--- src/rtl/booth_mul.sv ---
// Radix-2 Booth signed 32x32 multiplier: one iteration per clock, 32 iterations per product.
// state | meaning
// IDLE  | waiting for start_i; operands are captured on the accepting edge
// RUN   | one add/shift step per edge; cnt_q counts remaining steps
// FIN   | product valid in p_o; done_o high for this single cycle
module booth_mul (
  input  logic        clk_i,
  input  logic        rst_n_i,
  input  logic        start_i,
  input  logic [31:0] a_i,
  input  logic [31:0] b_i,
  output logic        busy_o,
  output logic        done_o,
  output logic [63:0] p_o
);

  typedef enum logic [1:0] {IDLE, RUN, FIN} state_t;

  state_t      state_q, state_d;
  logic [31:0] m_q, m_d;
  logic [31:0] q_q, q_d;
  logic [32:0] ac_q, ac_d;
  logic        qm1_q, qm1_d;
  logic [5:0]  cnt_q, cnt_d;
  logic [63:0] p_q, p_d;

  logic [32:0] m_ext;
  logic [32:0] addend;
  logic [32:0] sum;
  logic [65:0] shifted;

  always_ff @(posedge clk_i or negedge rst_n_i) begin
    if (!rst_n_i) begin
      state_q <= IDLE;
      m_q     <= '0;
      q_q     <= '0;
      ac_q    <= '0;
      qm1_q   <= 1'b0;
      cnt_q   <= '0;
      p_q     <= '0;
    end else begin
      state_q <= state_d;
      m_q     <= m_d;
      q_q     <= q_d;
      ac_q    <= ac_d;
      qm1_q   <= qm1_d;
      cnt_q   <= cnt_d;
      p_q     <= p_d;
    end
  end

  // 33-bit accumulator keeps -M representable when M is the most negative value
  always_comb begin
    m_ext = {m_q[31], m_q};
    case ({q_q[0], qm1_q})
      2'b01:   addend = m_ext;
      2'b10:   addend = ~m_ext + 33'd1;
      default: addend = '0;
    endcase
    sum     = ac_q + addend;
    shifted = {sum[32], sum, q_q};
  end

  always_comb begin
    state_d = state_q;
    m_d     = m_q;
    q_d     = q_q;
    ac_d    = ac_q;
    qm1_d   = qm1_q;
    cnt_d   = cnt_q;
    p_d     = p_q;
    case (state_q)
      IDLE: begin
        if (start_i) begin
          m_d     = a_i;
          q_d     = b_i;
          ac_d    = '0;
          qm1_d   = 1'b0;
          cnt_d   = 6'd32;
          state_d = RUN;
        end
      end
      RUN: begin
        ac_d  = shifted[65:33];
        q_d   = shifted[32:1];
        qm1_d = shifted[0];
        cnt_d = cnt_q - 6'd1;
        if (cnt_q == 6'd1) begin
          p_d     = shifted[64:1];
          state_d = FIN;
        end
      end
      FIN:     state_d = IDLE;
      default: state_d = IDLE;
    endcase
  end

  assign busy_o = (state_q == RUN);
  assign done_o = (state_q == FIN);
  assign p_o    = p_q;

endmodule

--- config.mk ---
export PLATFORM = ihp-sg13g2
export DESIGN_NAME = booth_mul
export DESIGN_NICKNAME = d
export VERILOG_FILES = /design/src/rtl/booth_mul.sv
export SDC_FILE = /design/constraint.sdc
export NUM_CORES = 1
export LEC_CHECK = 0
export ABC_AREA = 0
export BUFFER_PORTS_ARGS = -buffer_cell sg13g2_buf_4
export CAP_MARGIN = 20
export CORE_MARGIN = 25
export CORE_UTILIZATION = 56
export CTS_CLUSTER_SIZE = 4
export DETAILED_ROUTE_END_ITERATION = 8
export PLACE_DENSITY = 0.84
export SYNTH_ARGS = -nofsm -noshare
export SYNTH_HDL_FRONTEND = slang
export SYNTH_SLANG_ARGS = --single-unit
--- constraint.sdc ---
create_clock -name clk_i -period 3.2 [get_ports clk_i]
set_clock_uncertainty 0.1 [all_clocks]
set_input_delay 0.64 -clock clk_i [delete_from_list [all_inputs] [get_ports clk_i]]
set_output_delay 0.64 -clock clk_i [all_outputs]
set_load 0.02 [all_outputs]
==> out/qor.log, run 1 <==
[status] result of the run finished, violations left
[status] violations in the final reports fanout limit
[sta] upper clock frequency limit 0.319 GHz
[place] HPWL Detailed 29500 um
[pwr] areal power density over the cells 554 mW/mm^2
[synth] number of distinct standard cells referenced by the synthesized netlist 34
[pwr] Power Internal 0.00801 W
[global_routing] antenna violations before repair 0
[hold_path] Worst Hold Class reg -> reg
[place] Port Buffers 132
[worst_setup_path] slowest CP cell or4_1
[worst_setup_path] kind of cell adding the most delay to the critical path simple AND/OR/NAND/NOR gates
[cts] H-tree lvl count 5
[sta] final number of hold-violating endpoints 0
[worst_setup_path] total buffers and inverters traversed by the critical path 2
[cts] CTS tree built
[cts] Post-CTS Hold Fix Bufs 0
[worst_setup_path] total number of cells along the worst setup path 18
[pwr] share of power burned in the clock network 0.181
[pwr] Combinational Power Share 0.405
[worst_setup_path] endpoint kind of the worst setup timing path register
[drt] uppermost layer routed Metal5
[cts] Num CTS Buffers 49
[run] max-capacitance violation count 0
[sta] setup repair after global routing missed its margin true
[synth] synthesized cell area 0.0178 mm^2
[drt] Total Wirelength 39500 um
[worst_setup_path] worst-path fanout max 5
[hold_path] cell count of the worst hold path 2
[worst_setup_path] type of the worst setup path reg -> reg
[cts] clock tree sinks 169
[floorplan] Die Footprint 0.0522 mm^2
[final_layout] Final Net Count 1430
[worst_setup_path] cells traversed along the worst timing path or4_1 -> nor3_2 -> buf_2 -> nand3_1 -> xnor2_1 -> a221oi_1 -> buf_2 -> nor4_2 -> nand4_1 -> a21o_2 -> nand4_1 -> and4_2 -> nand2_2 -> a221oi_1 -> a22oi_1 -> or4_1 -> nor4_2 -> or3_1
[worst_setup_path] CP max stage delay 280 ps
[final_layout] count of fill cells added during filler insertion 1372
[sta] slew at the pin with the worst max-slew slack 580 ps
[synth] gate count of the mapped netlist 1119
[floorplan] standard-cell row count 46
[global_routing] number of global-route vias before repair 8772
[pwr] leakage power of the design 744 nW
[floorplan] Core Area 0.0309 mm^2
[sta] pins over their fanout limit 1
[worst_setup_path] Data required, critical path 3350 ps
[floorplan] num ports 133
[synth] number of synthesis warnings 1
[drt] total number of vias 9300
[pwr] Max IR drop VDD 7750 uV
[sta] Max Slew Vio Count 0
[drt] Metal4 layer wire length in the routed design 2330 um
[final_layout] # diodes 0
[floorplan] tap cells 0
[sta] ratio of final minimum period to clock period 0.981
[worst_setup_path] element type at the critical path start register
[global_routing] maximum number of pins on one net before global-route repair 17
[synth] average cell area after synthesis 15.9 um^2
[synth] sequential element share of the synthesized area 0.465
[cts] clock latency at the later pin of the worst-skew pair 380 ps
[sta] slack of the critical path 61.7 ps
[floorplan] Die Span Y 228 um
[sta] Final min period 3140 ps
[floorplan] horizontal die dimension 228 um
[drt] total routed wire length on the Metal2 layer 20900 um
[worst_setup_path] critical path data arrival time 3290 ps
[pwr] proportion of power drawn by flip-flops and latches 0.414
[synth] Post-Synthesis Net Count 1186
[synth] flip-flop and latch count after synthesis 169
[drt] antenna-violating nets left 0
[final_layout] share of cells above drive strength 1 0.163
[synth] cell type with the highest aggregate area in the netlist dfrbpq_1
[synth] cell with the most instances after synthesis dfrbpq_1
[drt] DR DRC count 0
[pwr] switching power total 0.00404 W
[synth] leading cell types by count after synthesis 169 x dfrbpq_1, 147 x o21ai_1, 118 x nand2_1
[global_routing] gr ovfl total 0
[synth] main area contributors after synthesis dfrbpq_1 46%, o21ai_1 7.5%, mux2_1 6.0%
[drt] vias per inst 6.79
[sta] count of endpoints failing setup in the final report 0
[place] placed standard-cell area 0.0198 mm^2
[sta] max_slew headroom 0.768
[place] final weighted congestion in routability-driven placement 0.543
[drt] Detail Route Metal3 WL 16200 um
[drt] DRT iter0 DRCs 518
[final_layout] number of standard cells in the layout, taps in and fillers out 1370
[cts] maximum number of buffers from clock root to sink 3
[final_layout] Layout area overhead 22.0%
[pwr] switch share 0.335
[cts] Clock transition at path regs 30 ps
[global_routing] overall fraction of global-route tracks in use 0.0981
[final_layout] area of all placed cells without fillers 0.0217 mm^2
[synth] top cell type's share of synthesized area 0.465
[floorplan] effective utilization at floorplan 0.577
[place] dpl cells 1275
[drt] detail-routed net length per standard cell 28.8 um
[global_routing] wire length of the first global-routing pass 59900 um
[drt] router iterations before antenna repair 5
[worst_setup_path] R2R cell count 18
[cts] Root Driver buf_8
[place] pre-CTS setup slack -40.7 ps
[synth] most used flip-flop cell after synthesis dfrbpq_1
[flip-flops by register name, summed over array words and instances (netlist names)]
name,count
qm1_q,1
p_o,64
state_q,2
cnt_q,6
m_q,32
ac_q,32
q_q,32
[cells in the final DEF, fill, tap and decap left out, types with 18 or more instances in the layout]
cell type | synthesis | final
inv_1 | 42 | 51
buf_8 | 3 | 36
a221oi_1 | 23 | 23
nor2_1 | 65 | 64
mux2_1 | 59 | 59
nor3_1 | 29 | 28
xor2_1 | 25 | 25
xnor2_1 | 42 | 42
nand3_1 | 23 | 23
nand2_1 | 118 | 117
dfrbpq_1 | 169 | 164
nand4_1 | 19 | 19
o21ai_1 | 147 | 147
a21oi_1 | 40 | 39
nor2b_1 | 21 | 20
a21o_1 | 19 | 18
a22oi_1 | 83 | 83
buf_4 | 7 | 133
buf_1 | 87 | 158
nand2b_1 | 18 | 18
[kinds of logic after synthesis]
logic type	Yosys count	synth area share
simple gates	355	0.176
compound gates	313	0.179
flops	169	0.465
buf+inv	156	0.0666
xor+xnor	67	0.0546
mux	59	0.0601
[power by group through the flow]
stage,clock network [W],registers [W],logic (W)
final,0.00218,0.00499,0.00487
after global routing,0.00230,0.00508,0.00532
after CTS,0.00219,0.00498,0.00465
after detailed placement,0,0.00499,0.00458
after global placement,0,0.00496,0.00443
after floorplan,0,0.00492,0.00317
[area by class of cell]
type | instances | area (um^2) | area share
multi-input cells | 794 | 8410 | 0.387
flip-flops and latches | 169 | 8290 | 0.381
repair buffers | 307 | 3270 | 0.150
clock buffers | 49 | 1500 | 0.0692
inverters | 42 | 229 | 0.0105
clock inverters | 9 | 49.0 | 0.00225
[worst register-to-register path, stage by stage (launching register included)]
cell and delay (ps):
dfrbpq_1 170, or4_1 280, nor3_2 180, buf_2 130
nand3_1 150, xnor2_1 140, a221oi_1 130, buf_2 120
nor4_2 160, nand4_1 130, a21o_2 190, nand4_1 60
and4_2 250, nand2_2 80, a221oi_1 180, a22oi_1 100
or4_1 230, nor4_2 150, or3_1 100
[stage by stage]
step | total power, W | hold slack, ps | util | setup TNS (ps)
4_1_cts | 0.0118 | 184 | 0.693 | 0
5_1_grt | 0.0127 | 200 | 0.704 | -932
3_3_place_gp | 0.00938 | 172 | 0.642 | 0
2_1_floorplan | 0.00810 | 163 | - | 0
6_report | 0.0120 | 182 | 0.704 | 0
3_5_place_dp | 0.00957 | 176 | 0.642 | -59.3
[timing repair]
item                                    in CTS  in global routing
endpoints found under the setup margin       3                 18
setup buffers                                2                 35
pin swaps                                    3                 42
resized for setup                            2                 23
[final timing paths]
check	startpoint	endpoint	slack, ps
setup / recovery	m_q[1]	p_o[62]	60
hold / removal	p_o[33]	p_o[33]	180
setup reg to reg	m_q[1]	p_o[62]	60
hold reg to reg	p_o[33]	p_o[33]	180
max in group asynchronous	rst_n_i	qm1_q	1820
min in group asynchronous	rst_n_i	q_q[29]	540
[layer usage]
metal	vias to the layer above	GRT usage
Metal2	4315	0.257
Metal3	400	0.144
Metal5	-	0
Metal1	4583	-
Metal4	2	0.00440
Power figures use the tool's default switching activity.
==> run 2: changes to the inputs <==
- CORE_ASPECT_RATIO: default -> 0.5
==> out/qor.log, run 2 (same netlist as run 1, synthesis figures left out) <==
[status] result of the run finished, violations left [unchanged]
[status] violations in the final reports fanout limit [unchanged]
[final_layout] # diodes 0 [unchanged]
[worst_setup_path] endpoint kind of the worst setup timing path register [unchanged]
[worst_setup_path] worst-path fanout max 5 [unchanged]
[drt] DRT iter0 DRCs 823 [was 518]
[worst_setup_path] element type at the critical path start register [unchanged]
[cts] Root Driver buf_8 [unchanged]
[sta] Min Hold Slack 186 ps [was 182 ps]
[drt] total number of vias 9466 [was 9300]
[drt] router iterations before antenna repair 5 [unchanged]
[global_routing] overall fraction of global-route tracks in use 0.0952 [was 0.0981]
[final_layout] leading cell type in the layout, fill and taps excluded buf_1 [was dfrbpq_1]
[sta] pins over their fanout limit 1 [unchanged]
[final_layout] Largest register FFs 64 [unchanged]
[floorplan] horizontal die dimension 302 um [was 228 um]
[sta] setup repair after global routing missed its margin true [unchanged]
[floorplan] Core Area 0.0304 mm^2 [was 0.0309 mm^2]
[drt] antenna-violating nets left 0 [unchanged]
[final_layout] Final Net Count 1454 [was 1430]
[sta] slew at the pin with the worst max-slew slack 347 ps [was 580 ps]
[drt] Total Wirelength 40600 um [was 39500 um]
[global_routing] gr ovfl total 0 [unchanged]
[pwr] leakage power of the design 716 nW [was 744 nW]
[floorplan] Die Span Y 176 um [was 228 um]
[drt] detail-routed net length per standard cell 29.1 um [was 28.8 um]
[sta] final number of hold-violating endpoints 0 [unchanged]
[cts] CTS tree built [unchanged]
[run] max-capacitance violation count 0 [unchanged]
[hold_path] HP Start p_o[32] [was p_o[33]]
[global_routing] antenna violations before repair 0 [unchanged]
[sta] Final min period 3200 ps [was 3140 ps]
[place] HPWL Detailed 30200 um [was 29500 um]
[final_layout] count of fill cells added during filler insertion 1285 [was 1372]
[drt] vias per inst 6.79 [about the same]
[sta] Max Slew Vio Count 0 [unchanged]
[global_routing] number of global-route vias before repair 8713 [was 8772]
[floorplan] num ports 133 [unchanged]
[place] final weighted congestion in routability-driven placement 0.503 [was 0.543]
[worst_setup_path] launch instance of the worst register-to-register path m_q[1] [unchanged]
[cts] H-tree lvl count 5 [unchanged]
[hold_path] Worst Hold Class reg -> reg [unchanged]
[global_routing] wire length of the first global-routing pass 60400 um [was 59900 um]
[final_layout] commonest cells after routing, fill and taps aside 180 x buf_1, 166 x dfrbpq_1, 147 x o21ai_1 [was 164 x dfrbpq_1, 158 x buf_1, 147 x o21ai_1]
[pwr] Max IR drop VDD 26400 uV [was 7750 uV]
[worst_setup_path] type of the worst setup path reg -> reg [unchanged]
[pwr] areal power density over the cells 554 mW/mm^2 [about the same]
[floorplan] tap cells 0 [unchanged]
[sta] upper clock frequency limit 0.313 GHz [was 0.319 GHz]
[final_layout] area of all placed cells without fillers 0.0220 mm^2 [was 0.0217 mm^2]
[cts] Clock transition at path regs 30 ps [about the same]
[global_routing] maximum number of pins on one net before global-route repair 17 [unchanged]
[cts] clock tree sinks 169 [unchanged]
[place] placed standard-cell area 0.0199 mm^2 [was 0.0198 mm^2]
[worst_setup_path] crit path launch m_q[1] [unchanged]
[sta] max_slew headroom 0.861 [was 0.768]
[drt] DR DRC count 0 [unchanged]
[final_layout] Layout area overhead 23.3% [was 22.0%]
[sta] count of endpoints failing setup in the final report 0 [unchanged]
[final_layout] share of cells above drive strength 1 0.165 [was 0.163]
[worst_setup_path] critical path data arrival time 3350 ps [was 3290 ps]
[cts] maximum number of buffers from clock root to sink 3 [unchanged]
[sta] ratio of final minimum period to clock period 1.00 [was 0.981]
[floorplan] Die Footprint 0.0533 mm^2 [was 0.0522 mm^2]
[cts] clock latency at the later pin of the worst-skew pair 370 ps [was 380 ps]
[place] Port Buffers 132 [unchanged]
[cts] Num CTS Buffers 49 [unchanged]
[floorplan] effective utilization at floorplan 0.586 [was 0.577]
[floorplan] standard-cell row count 32 [was 46]
[worst_setup_path] Data required, critical path 3350 ps [about the same]
[run 2: worst paths after layout]
check | to | slack [ps] | cells past startpoint
hold / removal | p_o[32] | 190 | 2
hold reg to reg | p_o[32] | 190 | 2
setup / recovery | p_o[62] | 0.9 | 21
setup reg to reg | p_o[62] | 0.9 | 21
min in group asynchronous | p_o[4] | 610 | 2
max in group asynchronous | p_o[21] | 1780 | 5
[run 2: final cells by class]
type	instances	area, um^2	area share
Sequential cell	169	8280	0.377
Multi-Input combinational cell	794	8460	0.385
Timing Repair Buffer	331	3440	0.157
Inverter	42	229	0.0104
Clock inverter	9	49.0	0.00223
Clock buffer	49	1500	0.0685
[run 2: through the flow]
| step | cells | utilization | setup TNS (ps) | power (W) | setup WS [ps] |
|---|---|---|---|---|---|
| 2_1_floorplan | 1119 | - | 0 | 0.00810 | 248 |
| 3_3_place_gp | 1290 | 0.655 | 0 | 0.00939 | 150 |
| 3_5_place_dp | 1290 | 0.655 | 0 | 0.00961 | 44.6 |
| 4_1_cts | 1348 | 0.706 | 0 | 0.0119 | 45.2 |
| 5_1_grt | 1394 | 0.722 | -880 | 0.0128 | -153 |
| 6_report | 1394 | 0.722 | 0 | 0.0122 | 0.935 |
[run 2: worst max-delay path, stage by stage (launching register included)]
cell and delay [ps]:
dfrbpq_1 180, or4_1 300, buf_2 130, buf_8 80, nor3_2 90, buf_1 100, nand2b_1 70, xor2_1 110
a221oi_1 180, buf_2 140, nor4_2 40, a221oi_1 230, a21o_2 190, nand4_1 100, and4_2 160, nand3_1 80
a221oi_1 100, or3_1 170, a221oi_1 230, buf_1 140, nor4_2 30, or3_1 130
[run 2: per-layer routing]
metal | track usage | routed length [um]
Metal3 | 0.138 | 16200
Metal4 | 0.00202 | 2620
Metal2 | 0.253 | 21700
Metal5 | 0 | 32
[run 2: report_power, final]
group	switching (W)	internal [W]
Clock	0.000732	0.00149
Sequential	0.000597	0.00438
Combinational	0.00280	0.00216
Total	0.00413	0.00804
[run 2: timing repair]
| action | 4_1_cts | 5_1_grt |
|---|---|---|
| resized for setup | 0 | 33 |
| hold buffers | 0 | 0 |
| setup buffers | 0 | 46 |
| endpoints found under the setup margin | 0 | 20 |
==> run 3: changes to the inputs <==
--- a/config.mk
+++ b/config.mk
@@ -16,2 +16,3 @@
 export PLACE_DENSITY = 0.84
+export REMOVE_ABC_BUFFERS = 1
 export SYNTH_ARGS = -nofsm -noshare
==> constraint.sdc (replaced) <==
create_clock -name clk_i -period 3.2 [get_ports clk_i]
set_clock_uncertainty 0.1 [all_clocks]
set_input_delay 0.32 -clock clk_i [delete_from_list [all_inputs] [get_ports clk_i]]
set_output_delay 0.32 -clock clk_i [all_outputs]
set_load 0.02 [all_outputs]
==> out/qor.log, run 3 (same netlist as run 1, synthesis figures left out) <==
[cts] Num CTS Buffers 49 [unchanged]
[worst_setup_path] type of the worst setup path reg -> reg [unchanged]
[cts] Root Driver buf_8 [unchanged]
[drt] vias per inst 6.79 [about the same]
[drt] total number of vias 9575 [was 9466]
[cts] maximum number of buffers from clock root to sink 3 [unchanged]
[global_routing] antenna violations before repair 0 [unchanged]
[run] max-capacitance violation count 0 [unchanged]
[sta] Final min period 3250 ps [was 3200 ps]
[cts] H-tree lvl count 5 [unchanged]
[pwr] switch share 0.339 [was 0.340]
[worst_setup_path] element type at the critical path start register [unchanged]
[global_routing] wire length of the first global-routing pass 60300 um [was 60400 um]
[worst_setup_path] critical path data arrival time 3380 ps [was 3350 ps]
[cts] CTS tree built [unchanged]
[worst_setup_path] total number of cells along the worst setup path 20 [was 21]
[drt] router iterations before antenna repair 5 [unchanged]
[worst_setup_path] kind of cell adding the most delay to the critical path simple AND/OR/NAND/NOR gates [unchanged]
[place] HPWL Detailed 29500 um [was 30200 um]
[drt] DR DRC count 0 [unchanged]
[cts] Clock transition at path regs 30 ps [about the same]
[worst_setup_path] total buffers and inverters traversed by the critical path 5 [unchanged]
[sta] upper clock frequency limit 0.308 GHz [was 0.313 GHz]
[cts] clock tree sinks 169 [unchanged]
[pwr] leakage power of the design 705 nW [was 716 nW]
[pwr] overall power consumption 0.0122 W [about the same]
[worst_setup_path] endpoint kind of the worst setup timing path register [unchanged]
[cts] clock latency at the later pin of the worst-skew pair 370 ps [about the same]
[floorplan] tap cells 0 [unchanged]
[sta] Max Slew Vio Count 0 [unchanged]
[sta] final number of hold-violating endpoints 0 [unchanged]
[global_routing] number of global-route vias before repair 8782 [was 8713]
[worst_setup_path] cells traversed along the worst timing path or4_1 -> buf_4 -> buf_1 -> or3_1 -> buf_8 -> nor2_2 -> xnor2_1 -> o21ai_1 -> xnor2_1 -> buf_1 -> nand4_1 -> buf_2 -> nand4_1 -> and4_2 -> nand3_1 -> a221oi_1 -> or3_1 -> a221oi_1 -> nor2_1 -> a221oi_1 [was or4_1 -> buf_2 -> buf_8 -> nor3_2 -> buf_1 -> nand2b_1 -> xor2_1 -> a221oi_1 -> buf_2 -> nor4_2 -> a221oi_1 -> a21o_2 -> nand4_1 -> and4_2 -> nand3_1 -> a221oi_1 -> or3_1 -> a221oi_1 -> buf_1 -> nor4_2 -> or3_1]
[place] pre-CTS setup slack 27.8 ps [was 44.6 ps]
[floorplan] num ports 133 [unchanged]
[final_layout] commonest cells after routing, fill and taps aside 192 x buf_1, 165 x dfrbpq_1, 147 x o21ai_1 [was 180 x buf_1, 166 x dfrbpq_1, 147 x o21ai_1]
[worst_setup_path] R2R Setup Slk -50 ps [was 0.9 ps]
[pwr] Max IR drop VDD 10100 uV [was 26400 uV]
[worst_setup_path] launch instance of the worst register-to-register path m_q[3] [was m_q[1]]
[final_layout] Layout area overhead 24.4% [was 23.3%]
[worst_setup_path] end of the critical path ac_q[30] [was p_o[62]]
[sta] ratio of final minimum period to clock period 1.02 [was 1.00]
[final_layout] # diodes 0 [unchanged]
[pwr] proportion of power drawn by flip-flops and latches 0.407 [was 0.409]
[final_layout] area taken by multi-input logic gates 0.00848 mm^2 [was 0.00846 mm^2]
[floorplan] Core Area 0.0304 mm^2 [unchanged]
[place] final weighted congestion in routability-driven placement 0.473 [was 0.503]
[sta] Min Hold Slack 20.9 ps [was 186 ps]
[global_routing] gr ovfl total 0 [unchanged]
[worst_setup_path] reg2reg end ac_q[30] [was p_o[62]]
[final_layout] count of fill cells added during filler insertion 1265 [was 1285]
[drt] antenna-violating nets left 0 [unchanged]
[pwr] Combinational Power Share 0.412 [was 0.408]
[final_layout] leading cell type in the layout, fill and taps excluded buf_1 [unchanged]
[final_layout] Largest register FFs 64 [unchanged]
[drt] detail-routed net length per standard cell 28.9 um [was 29.1 um]
[hold_path] Worst Hold Class in -> reg [was reg -> reg]
[floorplan] Die Span Y 176 um [unchanged]
[global_routing] overall fraction of global-route tracks in use 0.0939 [was 0.0952]
[floorplan] standard-cell row count 32 [unchanged]
[worst_setup_path] Data required, critical path 3330 ps [was 3350 ps]
[sta] slew at the pin with the worst max-slew slack 531 ps [was 347 ps]
[worst_setup_path] R2R cell count 20 [was 21]
[final_layout] Sequential Area 0.00829 mm^2 [was 0.00828 mm^2]
[worst_setup_path] worst-path fanout max 5 [unchanged]
[pwr] Power Internal 0.00809 W [was 0.00804 W]
[status] result of the run finished, violations left [unchanged]
[worst_setup_path] crit path launch m_q[3] [was m_q[1]]
[sta] pins over their fanout limit 1 [unchanged]
[final_layout] Final Net Count 1471 [was 1454]
[sta] setup repair after global routing missed its margin true [unchanged]
[worst_setup_path] slowest CP cell a221oi_1 [was or4_1]
[pwr] areal power density over the cells 552 mW/mm^2 [was 554 mW/mm^2]
[drt] Total Wirelength 40800 um [was 40600 um]
[drt] DRT iter0 DRCs 823 [unchanged]
[global_routing] maximum number of pins on one net before global-route repair 17 [unchanged]
[sta] slack of the critical path -48.2 ps [was 0.935 ps]
[floorplan] horizontal die dimension 302 um [unchanged]
[sta] max_slew headroom 0.788 [was 0.861]
[pwr] share of power burned in the clock network 0.180 [was 0.183]
[worst_setup_path] CP max stage delay 250 ps [was 300 ps]
[place] Port Buffers 132 [unchanged]
[pwr] switching power total 0.00414 W [was 0.00413 W]
[final_layout] share of cells above drive strength 1 0.166 [was 0.165]
[worst_setup_path] dominant cell type by count on the critical path a221oi_1 [unchanged]
[sta] count of endpoints failing setup in the final report 6 [was 0]
[status] violations in the final reports fanout limit, setup timing [was fanout limit]
[floorplan] Die Footprint 0.0533 mm^2 [unchanged]
[floorplan] effective utilization at floorplan 0.586 [unchanged]
-- run 3: cell count changes in the layout (fill, tap and decap cells not counted), sizes merged --
cell         change
buf             +13
dlygate4sd3      +4
-- run 3: layer usage --
metal | vias up | wire length [um] | global-route usage
Metal4 | 8 | 2570 | 0.00202
Metal1 | 4644 | - | -
Metal5 | - | 34 | 0
Metal2 | 4404 | 22500 | 0.256
Metal3 | 519 | 15700 | 0.131
-- run 3: worst min-delay path, delay by kind of cell --
| kind | cells | cell delay (ps) |
|---|---|---|
| compound gates | 1 | 40 |
| buf+inv | 1 | 60 |
| simple gates | 1 | 40 |
-- run 3: timing repair --
item                                   CTS  global route
setup endpoints to repair                0            17
gates resized for setup                  0            35
setup buffers                            0            64
hold buffers                             3             1
endpoints found under the hold margin    3             1
-- run 3: worst min-delay path by stage --
stage	from	end	slack, ps	depth (start not counted)
4_1_cts	a_i[18]	m_q[18]	5	3
6_report	a_i[21]	m_q[21]	20	3
3_3_place_gp	p_o[41]	p_o[41]	180	2
3_5_place_dp	p_o[58]	p_o[58]	180	2
5_1_grt	a_i[21]	m_q[21]	8	3
2_1_floorplan	ac_q[13]	ac_q[13]	160	2
-- run 3: final cells by class --
cell class / instances / area share
repair buffers: 348 / 0.163
flip-flops and latches: 169 / 0.374
multi-input cells: 794 / 0.383
clock inverters: 9 / 0.00221
inverters: 42 / 0.0103
clock buffers: 49 / 0.0678
-- run 3: stage by stage --
step / TNS (ps) / instance area [um^2] / util / std cells
2_1_floorplan: -69740 / 16900 / - / 1005
3_3_place_gp: 0 / 19900 / 0.653 / 1285
3_5_place_dp: 0 / 19900 / 0.653 / 1285
4_1_cts: 0 / 21500 / 0.706 / 1346
5_1_grt: -2250 / 22200 / 0.729 / 1411
6_report: -171 / 22200 / 0.729 / 1411
-- run 3: power groups by stage --
| stage | Combinational, W | Sequential (W) | Clock [W] |
|---|---|---|---|
| 2_1_floorplan | 0.00276 | 0.00511 | 0 |
| 3_3_place_gp | 0.00440 | 0.00492 | 0 |
| 3_5_place_dp | 0.00458 | 0.00497 | 0 |
| 4_1_cts | 0.00463 | 0.00496 | 0.00221 |
| 5_1_grt | 0.00551 | 0.00507 | 0.00232 |
| 6_report | 0.00504 | 0.00498 | 0.00221 |
